`config.mk`:
```
export PLATFORM = asap7
export DESIGN_NAME = dst_reg_scoreboard
export DESIGN_NICKNAME = d
export VERILOG_FILES = /design/src/rtl/mips_sb_pkg.sv /design/src/rtl/dst_reg_scoreboard_decoder5to32.sv /design/src/rtl/dst_reg_scoreboard.sv
export SDC_FILE = /design/constraint.sdc
export NUM_CORES = 1
export LEC_CHECK = 0
export ABC_AREA = 1
export BUFFER_PORTS_ARGS = -buffer_cell BUFx2_ASAP7_75t_R
export CAP_MARGIN = 15
export CORE_ASPECT_RATIO = 0.6
export CORE_UTILIZATION = 55
export CORNER = TC
export DETAILED_ROUTE_END_ITERATION = 16
export PLACE_DENSITY = 0.8
export SYNTH_ARGS = -nofsm -noshare
export SYNTH_HDL_FRONTEND = slang
export SYNTH_HIERARCHICAL = 1
export SYNTH_MINIMUM_KEEP_SIZE = 0
export SYNTH_SLANG_ARGS = --single-unit
```
`constraint.sdc`:
```
# times in ps, capacitances in fF
create_clock -name clk -period 540 [get_ports clk]
set_input_delay 0 -clock clk [delete_from_list [all_inputs] [get_ports clk]]
set_output_delay 0 -clock clk [all_outputs]
set_load 0.5 [all_outputs]
```
`src/rtl/mips_sb_pkg.sv`:
```
// Shared sizing constants for the destination-register scoreboard.
package mips_sb_pkg;
    localparam int REG_ADDR_W = 5;
    localparam int NUM_REGS   = 32;
    localparam int CNT_W      = 6;
endpackage

```
`src/rtl/dst_reg_scoreboard_decoder5to32.sv`:
```
// 5-bit register address to 32-bit one-hot decoder with enable.
module decoder5to32
    import mips_sb_pkg::*;
(
    input  logic [REG_ADDR_W-1:0] addr,
    input  logic                  en,
    output logic [NUM_REGS-1:0]   onehot
);
    always_comb begin
        onehot = '0;
        if (en) onehot[addr] = 1'b1;
    end
endmodule

```
`src/rtl/dst_reg_scoreboard.sv`:
```
// Destination-register pending scoreboard with WAW stall and source busy checks.
// Optional same-cycle write-back bypass is enabled by defining SB_WB_BYPASS_EN.
module dst_reg_scoreboard
    import mips_sb_pkg::*;
#(
    parameter bit ZERO_HARDWIRED = 1'b1
) (
    input  logic                  clk,
    input  logic                  rst,
    input  logic                  flush,
    input  logic                  issue_valid,
    input  logic [REG_ADDR_W-1:0] issue_rd,
    output logic                  issue_ready,
    input  logic                  wb_valid,
    input  logic [REG_ADDR_W-1:0] wb_rd,
    input  logic [REG_ADDR_W-1:0] rs,
    input  logic [REG_ADDR_W-1:0] rt,
    output logic                  rs_busy,
    output logic                  rt_busy,
    output logic [NUM_REGS-1:0]   pending,
    output logic [CNT_W-1:0]      pending_cnt,
    output logic                  err_spurious
);
    logic                issue_fire;
    logic                set_en;
    logic [NUM_REGS-1:0] set_vec;
    logic [NUM_REGS-1:0] wb_vec;
    logic [NUM_REGS-1:0] clr_vec;
    logic                set_any;
    logic                clr_any;
    logic                wb_hit;

`ifdef SB_WB_BYPASS_EN
    always_comb begin
        issue_ready = ~pending[issue_rd] | (wb_valid & (wb_rd == issue_rd));
        rs_busy     = pending[rs] & ~(wb_valid & (wb_rd == rs));
        rt_busy     = pending[rt] & ~(wb_valid & (wb_rd == rt));
    end
`else
    always_comb begin
        issue_ready = ~pending[issue_rd];
        rs_busy     = pending[rs];
        rt_busy     = pending[rt];
    end
`endif

    assign issue_fire = issue_valid & issue_ready;
    // Register 0 issues are accepted but never tracked when it is hardwired.
    assign set_en     = issue_fire & ~(ZERO_HARDWIRED & (issue_rd == '0));

    decoder5to32 u_dec_issue (
        .addr   (issue_rd),
        .en     (set_en),
        .onehot (set_vec)
    );

    decoder5to32 u_dec_wb (
        .addr   (wb_rd),
        .en     (wb_valid),
        .onehot (wb_vec)
    );

    assign wb_hit  = wb_valid & pending[wb_rd];
    assign clr_vec = wb_vec & pending;
    assign set_any = |set_vec;
    assign clr_any = |clr_vec;

    always_ff @(posedge clk or posedge rst) begin
        if (rst) begin
            pending      <= '0;
            pending_cnt  <= '0;
            err_spurious <= 1'b0;
        end else begin
            if (wb_valid && !wb_hit) err_spurious <= 1'b1;
            if (flush) begin
                pending     <= '0;
                pending_cnt <= '0;
            end else begin
                // Clear before set so a same-register write-back plus issue stays pending.
                pending     <= (pending & ~clr_vec) | set_vec;
                pending_cnt <= pending_cnt + {{(CNT_W-1){1'b0}}, set_any}
                                           - {{(CNT_W-1){1'b0}}, clr_any};
            end
        end
    end
endmodule

```
Word-level counts from Yosys, hierarchy flattened
Index checks and enable logic that the tools add are counted.
{"block": "totals", "register_bits": 39, "latch_bits": 0, "ram_bits": 0, "romBits": 0, "in_bits": 25, "output_inout_bits": 42, "word_cells": 43, "mem_count": 0}
{"block": "op_classes", "n_addsub": 2, "multipliers": 0, "n_div": 0, "n_lt_le_gt_ge": 6, "eq_ne": 0, "shift": 0, "mux": 16, "bitwise_logic": 9, "n_reduce_logical": 7}
{"cell": "$mux W32", "count": 3}
{"cell": "$and A32 B32 Y32", "count": 2}
{"cell": "$reduce_or A32 Y1", "count": 2}
{"cell": "$not A32 Y32", "count": 1}
{"cell": "$or A32 B32 Y32", "count": 1}
{"cell": "$lt A5 B6 Y1 const B", "count": 4}
{"cell": "$bmux W1 S5", "count": 4}
{"cell": "$demux W1 S5", "count": 2}
{"cell": "$ge A5 B1 Y1 const B", "count": 2}
{"cell": "$add A6 B1 Y6", "count": 1}
{"cell": "$mux W1", "count": 6}
{"cell": "$mux W6", "count": 1}
{"cell": "$sub A6 B1 Y6", "count": 1}
{"cell": "$logic_not A5 Y1", "count": 1}
{"cell": "$and A1 B1 Y1", "count": 3}
{"cell": "$logic_and A1 B1 Y1", "count": 3}
{"cell": "$not A1 Y1", "count": 2}
{"cell": "$logic_not A1 Y1", "count": 1}

Logic depth before layout (Yosys ltp)
{"block": "depth", "ltp_word": 10, "depth_mapped": 25, "mapped_depth_nobuf": 23}

Cells and area by module
The synthesis kept the hierarchy.
{"module": "dst_reg_scoreboard", "n_inst": 1, "cells_per_inst": 543, "area_each_um2": 60.813, "seq_area_each_um2": 14.784}
{"module": "decoder5to32 at u_dec_issue", "n_inst": 1, "cells_per_inst": 54, "area_each_um2": 7.173, "seq_area_each_um2": 0.000}
{"module": "decoder5to32 at u_dec_wb", "n_inst": 1, "cells_per_inst": 54, "area_each_um2": 7.013, "seq_area_each_um2": 0.000}

Worst setup path before layout
OpenSTA, ideal clock, no wires.
{"block": "synth_timing", "kind": "reg-to-reg", "startpoint": "register pending[8]", "endpoint": "register pending_cnt[4]", "setup_time_ps": 19.5, "arrival_time_ps": 554.3, "required_ps": 520.5, "path_slack_ps": -33.8, "stages_incl_launch_ff": 25, "path_buffers": 1, "cell_sequence": "DFFASRHQNx1 > INVx2 > OA21x2 > OA21x2 > OR3x1 > AND3x1 > OR3x1 > NAND2x2 > AND2x2 > BUFx16f > NAND3x2 > NOR2x2 > NOR2x1 > NAND2x1 > NOR2x1 > NAND2x1 > NOR2x2 > INVx3 > NAND2x1 > AO21x2 > FAx1 > NAND2x1 > OA21x2 > XOR2x2 > NOR2x1"}
{"block": "synth_via", "elab_chain_cells": 10, "word_cells_on_any_way": 12, "cone_classes": "add/sub (2); mux (4); bitwise (4); reduce/logical (2)"}
{"item": "from (decl)", "line_no": "dst_reg_scoreboard.sv:20", "source": "output logic [NUM_REGS-1:0] pending,"}
{"item": "from (signal assigned)", "line_no": "dst_reg_scoreboard.sv:80", "source": "pending <= (pending & ~clr_vec) | set_vec;"}
{"item": "$bmux W1 S5", "line_no": "dst_reg_scoreboard.sv:41", "source": "issue_ready = ~pending[issue_rd];"}
{"item": "$mux W1 (implied by the code)", "line_no": "dst_reg_scoreboard.sv:41"}
{"item": "$not A1 Y1", "line_no": "dst_reg_scoreboard.sv:41"}
{"item": "net issue_ready", "line_no": "dst_reg_scoreboard.sv:13", "source": "output logic issue_ready,"}
{"item": "$and A1 B1 Y1", "line_no": "dst_reg_scoreboard.sv:47", "source": "assign issue_fire = issue_valid & issue_ready;"}
{"item": "$and A1 B1 Y1", "line_no": "dst_reg_scoreboard.sv:49", "source": "assign set_en = issue_fire & ~(ZERO_HARDWIRED & (issue_rd == '0));"}
{"item": "net set_en", "line_no": "dst_reg_scoreboard.sv:25", "source": "logic set_en;"}
{"item": "$mux W32", "line_no": "dst_reg_scoreboard_decoder5to32.sv:11", "source": "if (en) onehot[addr] = 1'b1;"}
{"item": "net set_vec[8]", "line_no": "dst_reg_scoreboard.sv:26", "source": "logic [NUM_REGS-1:0] set_vec;"}
{"item": "$reduce_or A32 Y1", "line_no": "dst_reg_scoreboard.sv:65", "source": "assign set_any = |set_vec;"}
{"item": "$add A6 B1 Y6", "line_no": "dst_reg_scoreboard.sv:81", "source": "pending_cnt <= pending_cnt + {{(CNT_W-1){1'b0}}, set_any}"}
{"item": "$sub A6 B1 Y6", "line_no": "dst_reg_scoreboard.sv:82", "source": "- {{(CNT_W-1){1'b0}}, clr_any};"}
{"item": "$mux W6", "line_no": "dst_reg_scoreboard.sv:75", "source": "if (flush) begin"}
{"item": "to (signal assigned)", "line_no": "dst_reg_scoreboard.sv:81"}
{"item": "to (decl)", "line_no": "dst_reg_scoreboard.sv:21", "source": "output logic [CNT_W-1:0] pending_cnt,"}
The timed path passes the listed nets, and every way through them passes these cells. The select of a mux whose other input is x is not followed.
A chain may end at the register's enable or synchronous reset.

Final worst setup path
{"block": "layout_timing", "startpoint": "register pending[12]", "endpoint": "register pending_cnt[4]"}
{"block": "layout_via", "elab_chain_cells": 10, "word_cells_on_any_way": 12, "cone_classes": "add/sub (2); mux (4); bitwise (4); reduce/logical (2)"}
{"item": "$bmux W1 S5", "line_no": "dst_reg_scoreboard.sv:41"}
{"item": "$mux W1 (implied by the code)", "line_no": "dst_reg_scoreboard.sv:41"}
{"item": "$not A1 Y1", "line_no": "dst_reg_scoreboard.sv:41"}
{"item": "$and A1 B1 Y1", "line_no": "dst_reg_scoreboard.sv:47"}
{"item": "$and A1 B1 Y1", "line_no": "dst_reg_scoreboard.sv:49"}
{"item": "net set_en", "line_no": "dst_reg_scoreboard.sv:25"}
{"item": "$mux W32", "line_no": "dst_reg_scoreboard_decoder5to32.sv:11"}
{"item": "net set_vec[24]", "line_no": "dst_reg_scoreboard.sv:26"}
{"item": "$reduce_or A32 Y1", "line_no": "dst_reg_scoreboard.sv:65"}
{"item": "$add A6 B1 Y6", "line_no": "dst_reg_scoreboard.sv:81"}
{"item": "$sub A6 B1 Y6", "line_no": "dst_reg_scoreboard.sv:82"}
{"item": "$mux W6", "line_no": "dst_reg_scoreboard.sv:75"}
The timed path passes the listed nets, and every way through them passes these cells. The select of a mux whose other input is x is not followed.

==> flow_results.xml <==
<?xml version="1.0" encoding="UTF-8"?>
<metrics>
  <group name="floorplanning">
    <metric name="core_region_area" unit="um2">134</metric>
    <metric name="die_area" unit="um2">189</metric>
    <metric name="dieWidth" unit="um">17.1</metric>
    <metric name="die_height" unit="um">11.0</metric>
    <metric name="start_util" unit="%">56.1</metric>
    <metric name="site_rows" unit="">33</metric>
    <metric name="io_pins" unit="">67</metric>
  </group>
  <group name="finish">
    <metric name="fillCellCount" unit="">711</metric>
    <metric name="final_layout_size_suffix_gt1_share" unit="%">44.0</metric>
    <metric name="final_nets" unit="">864</metric>
    <metric name="most-common-layout-cells" unit="">101 x AO21x1_ASAP7_75t_R, 99 x NOR2x1_ASAP7_75t_R, 97 x BUFx3_ASAP7_75t_R, 76 x BUFx2_ASAP7_75t_R, 55 x INVx1_ASAP7_75t_R</metric>
    <metric name="layout.core_utilization" unit="%">67.5</metric>
    <metric name="areaGrowthSynthToFinish" unit="%">20.4</metric>
    <metric name="antennaDiodeCount" unit="">0</metric>
    <metric name="layout.cells.most_common" unit="">AO21x1_ASAP7_75t_R</metric>
  </group>
  <group name="cts">
    <metric name="cts_max_path_buffers" unit="">2</metric>
    <metric name="tritoncts_clock_tree" unit="">done</metric>
    <metric name="max_h_tree_level" unit="">2</metric>
    <metric name="sink_count_of_the_clock_tree" unit="">39</metric>
    <metric name="worstSkewPairLatency" unit="ps">59</metric>
    <metric name="tritoncts_buffer_count" unit="">5</metric>
    <metric name="clk_root_buffer_cell" unit="">BUFx4_ASAP7_75t_R</metric>
    <metric name="cts_clk_pin_slew_worst_paths" unit="ps">26</metric>
  </group>
  <group name="pwr">
    <metric name="total_leakage_power" unit="uW">0.0861</metric>
    <metric name="power-per-cell-area" unit="nW/um2">2760</metric>
    <metric name="total_power" unit="uW">250</metric>
    <metric name="worst_ir_drop_vdd" unit="mV">1.12</metric>
  </group>
  <group name="timing">
    <metric name="timing.fmax" unit="MHz">1760</metric>
    <metric name="finClkSkew" unit="ps">4.00</metric>
    <metric name="unrepaired_setup_endpoints_after_global_routing" unit="">true</metric>
    <metric name="slew_headroom" unit="%">56.9</metric>
    <metric name="final_period_demand_of_the_worst_path" unit="ps">570</metric>
    <metric name="whs" unit="ps">7.18</metric>
    <metric name="finalSetupTns" unit="ps">-48.7</metric>
    <metric name="number_of_pins_with_negative_max_slew_slack_in_the_final_report" unit="">0</metric>
    <metric name="timing.final.hold_violations" unit="">0</metric>
    <metric name="finalSetupViolations" unit="">4</metric>
    <metric name="period_share" unit="%">105</metric>
    <metric name="fin_ws" unit="ps">-29.5</metric>
    <metric name="worst_slew_pin_slew" unit="ps">138</metric>
  </group>
  <group name="synthesis">
    <metric name="synth.yosys.seq_area_share" unit="%">19.7</metric>
    <metric name="synth_top_area_cell" unit="">DFFASRHQNx1_ASAP7_75t_R</metric>
    <metric name="netlist_instances" unit="">651</metric>
    <metric name="synth.yosys.warnings" unit="">34</metric>
    <metric name="synth_area" unit="um2">75.0</metric>
    <metric name="library_cells_used_by_synthesis" unit="">38</metric>
    <metric name="synth_area_leaders" unit="">DFFASRHQNx1_ASAP7_75t_R 20%, AO21x1_ASAP7_75t_R 12%, NOR2x1_ASAP7_75t_R 12%, OA21x2_ASAP7_75t_R 7.3%, NAND3x2_ASAP7_75t_R 4.7%</metric>
    <metric name="ys_ff_latch" unit="">39</metric>
    <metric name="ys_dominant_reg_cell" unit="">DFFASRHQNx1_ASAP7_75t_R</metric>
    <metric name="postSynthAreaPerCell" unit="um2">0.115</metric>
    <metric name="fraction_of_registers_with_async_set_or_reset_after_synthesis" unit="%">100</metric>
    <metric name="yosysTopAreaCellShare" unit="%">19.7</metric>
  </group>
  <group name="setup_path">
    <metric name="slowest_delay" unit="ps">73</metric>
    <metric name="worst_path_max_delay_cell" unit="">DFFASRHQNx1_ASAP7_75t_R</metric>
    <metric name="rr_worst_depth" unit="">23</metric>
    <metric name="critPathRequiredTime" unit="ps">583</metric>
    <metric name="cp-end-kind" unit="">flop</metric>
    <metric name="critical_path.top_delay_family" unit="">simple AND/OR/NAND/NOR gates</metric>
    <metric name="cp.buffers_inverters" unit="">2</metric>
    <metric name="timing.critical_path.from_type" unit="">flop</metric>
    <metric name="crit_chain" unit="">INVx4 &gt; OA21x2 &gt; OA21x2 &gt; OR3x1 &gt; AND3x1 &gt; OR3x1 &gt; NAND2x2 &gt; AND2x4 &gt; NAND3x2 &gt; NOR2x2 &gt; NOR2x1 &gt; NAND2x1 &gt; NOR2x1 &gt; NAND2x1 &gt; NOR2x2 &gt; INVx3 &gt; NAND2x2 &gt; AO21x2 &gt; FAx1 &gt; NAND2x1 &gt; OA21x2 &gt; XOR2x2 &gt; NOR2x1</metric>
    <metric name="ff2ff_setup_slack" unit="ps">-30</metric>
    <metric name="path_depth" unit="">23</metric>
    <metric name="crit_fanout" unit="">8</metric>
    <metric name="cp.arrival" unit="ps">612</metric>
    <metric name="crit_type" unit="">reg2reg</metric>
  </group>
  <group name="status">
    <metric name="outcome" unit="">finished, violations left</metric>
    <metric name="failing_checks" unit="">negative setup slack</metric>
  </group>
  <group name="drt">
    <metric name="viasPerCell" unit="">7.48</metric>
    <metric name="m4_wire_len" unit="um">466</metric>
    <metric name="remaining_drc_errors" unit="">0</metric>
    <metric name="routed-wl-m3" unit="um">926</metric>
    <metric name="drt_wl_total" unit="um">2120</metric>
    <metric name="drt-wirelength-per-cell" unit="um">2.34</metric>
    <metric name="final_antenna_net_count" unit="">0</metric>
    <metric name="routed-via-count" unit="">6772</metric>
    <metric name="firstDrtPassIters" unit="">4</metric>
    <metric name="drtIter0Drc" unit="">179</metric>
    <metric name="route.layer.m2.wl" unit="um">680</metric>
  </group>
  <group name="grt">
    <metric name="grt_overflow" unit="">0</metric>
    <metric name="grt_start_max_net_pins" unit="">40</metric>
    <metric name="grt_first_pass_wirelength" unit="um">3200</metric>
    <metric name="grt_util_all_layers" unit="%">13.6</metric>
    <metric name="grt_pass1_vias" unit="">6211</metric>
  </group>
  <group name="flow_run">
    <metric name="max-cap-violations" unit="">0</metric>
  </group>
  <group name="placement">
    <metric name="dp_hpwl" unit="um">1740</metric>
    <metric name="number_of_buffers_added_on_ports" unit="">66</metric>
    <metric name="place.gp.congestion" unit="">0.698</metric>
  </group>
  <group name="worst_hold_path">
    <metric name="hold_depth" unit="">5</metric>
    <metric name="worst_hold_path_type" unit="">in2reg</metric>
  </group>
</metrics>
[cells in the mapped netlist, types with 5 or more instances]
| library cell | instances |
|---|---|
| OA21x2_ASAP7_75t_R | 54 |
| NAND2x1_ASAP7_75t_R | 39 |
| DFFASRHQNx1_ASAP7_75t_R | 39 |
| OAI22x1_ASAP7_75t_R | 14 |
| NAND2x2_ASAP7_75t_R | 5 |
| OR3x1_ASAP7_75t_R | 9 |
| BUFx2_ASAP7_75t_R | 16 |
| AOI21x1_ASAP7_75t_R | 8 |
| INVx5_ASAP7_75t_R | 5 |
| INVx2_ASAP7_75t_R | 24 |
| INVx3_ASAP7_75t_R | 8 |
| NOR2x1_ASAP7_75t_R | 99 |
| AO21x1_ASAP7_75t_R | 101 |
| OAI21x1_ASAP7_75t_R | 22 |
| BUFx6f_ASAP7_75t_R | 8 |
| NOR2x2_ASAP7_75t_R | 21 |
| INVx4_ASAP7_75t_R | 8 |
| AOI22x1_ASAP7_75t_R | 15 |
| INVx1_ASAP7_75t_R | 55 |
| NAND3x2_ASAP7_75t_R | 12 |
| AND2x2_ASAP7_75t_R | 37 |
| AND3x1_ASAP7_75t_R | 13 |
| NAND3x1_ASAP7_75t_R | 10 |
[per-stage QoR]
step | instance area [um2] | setup WS [ps] | instances
floorplan | 76.8 | -26.6 | 689
global placement | 87.6 | -14.6 | 875
detailed placement | 87.6 | -27.1 | 875
CTS | 89.8 | -24.7 | 899
global route | 90.3 | -42.4 | 905
finish | 90.3 | -29.5 | 905
[area by class of cell]
class / instances / area [um2] / share of cell area (%)
Inverter: 101 / 5.72 / 6.33
Multi-Input combinational cell: 477 / 50.9 / 56.4
Timing Repair Buffer: 175 / 14.3 / 15.9
Clock buffer: 7 / 0.889 / 0.985
Tie cell: 39 / 1.71 / 1.89
Tap cell: 66 / 1.92 / 2.13
Sequential cell: 39 / 14.8 / 16.4
Clock inverter: 1 / 0.0729 / 0.0807
[flip-flops by register name (all words and copies together) (netlist names)]
| signal | count |
|---|---|
| err_spurious | 1 |
| pending | 32 |
| pending_cnt | 6 |
[kinds of logic (layout without fill, tap and decap cells)]
kind of cell | Yosys count | count (layout) | synth area share (%)
DFF | 39 | 39 | 19.7
and+or+nand+nor | 249 | 249 | 35.6
xor gates and xnor gates | 5 | 5 | 1.07
other | 1 | 39 | 0.0583
adders and majority gates | 1 | 1 | 0.272
AOI/OAI and AO/OA | 222 | 222 | 30.7
buffers and inverters | 134 | 284 | 12.5
[path summary, 6_finish.rpt]
kind                                   start             end
worst min register to register  err_spurious    err_spurious
worst max register to register   pending[12]  pending_cnt[4]
min in group asynchronous                rst  pending_cnt[5]
worst min-delay path                wb_rd[4]    err_spurious
max in group asynchronous                rst     pending[29]
worst max-delay path             pending[12]  pending_cnt[4]
[repair_timing]
action | 4_1_cts | 5_1_grt
pin swaps | 21 | 9
resized for setup | 0 | 0
endpoints found under the hold margin | 41 | 0
hold buffers | 10 | 0
setup buffers | 6 | 6
endpoints found under the setup margin | 4 | 4
[power by group]
part	switching [uW]	internal (uW)	total, uW
logic	67.4	57.8	125
clock network	31.2	31.4	62.6
registers	5.44	56.2	61.7
total	104	145	250
[per-layer routing]
metal | track usage (%) | share of wire, % | up-vias
M7 | 0 | 0 | -
M6 | 0 | 0 | 0
M5 | 1.95 | 1.9 | 2
M4 | 7.36 | 22 | 66
M3 | 24.4 | 44 | 649
M2 | 33.1 | 32 | 3605
M1 | - | - | 2450
[worst reg2reg max path, stage delays in order, from the launching register on]
cell	delay, ps
DFFASRHQNx1_ASAP7_75t_R	73
INVx4_ASAP7_75t_R	11
OA21x2_ASAP7_75t_R	24
OA21x2_ASAP7_75t_R	17
OR3x1_ASAP7_75t_R	26
AND3x1_ASAP7_75t_R	16
OR3x1_ASAP7_75t_R	33
NAND2x2_ASAP7_75t_R	15
AND2x4_ASAP7_75t_R	31
NAND3x2_ASAP7_75t_R	38
NOR2x2_ASAP7_75t_R	24
NOR2x1_ASAP7_75t_R	15
NAND2x1_ASAP7_75t_R	17
NOR2x1_ASAP7_75t_R	14
NAND2x1_ASAP7_75t_R	19
NOR2x2_ASAP7_75t_R	17
INVx3_ASAP7_75t_R	15
NAND2x2_ASAP7_75t_R	10
AO21x2_ASAP7_75t_R	28
FAx1_ASAP7_75t_R	31
NAND2x1_ASAP7_75t_R	18
OA21x2_ASAP7_75t_R	27
XOR2x2_ASAP7_75t_R	27
NOR2x1_ASAP7_75t_R	10
Power figures use the tool's default switching activity.
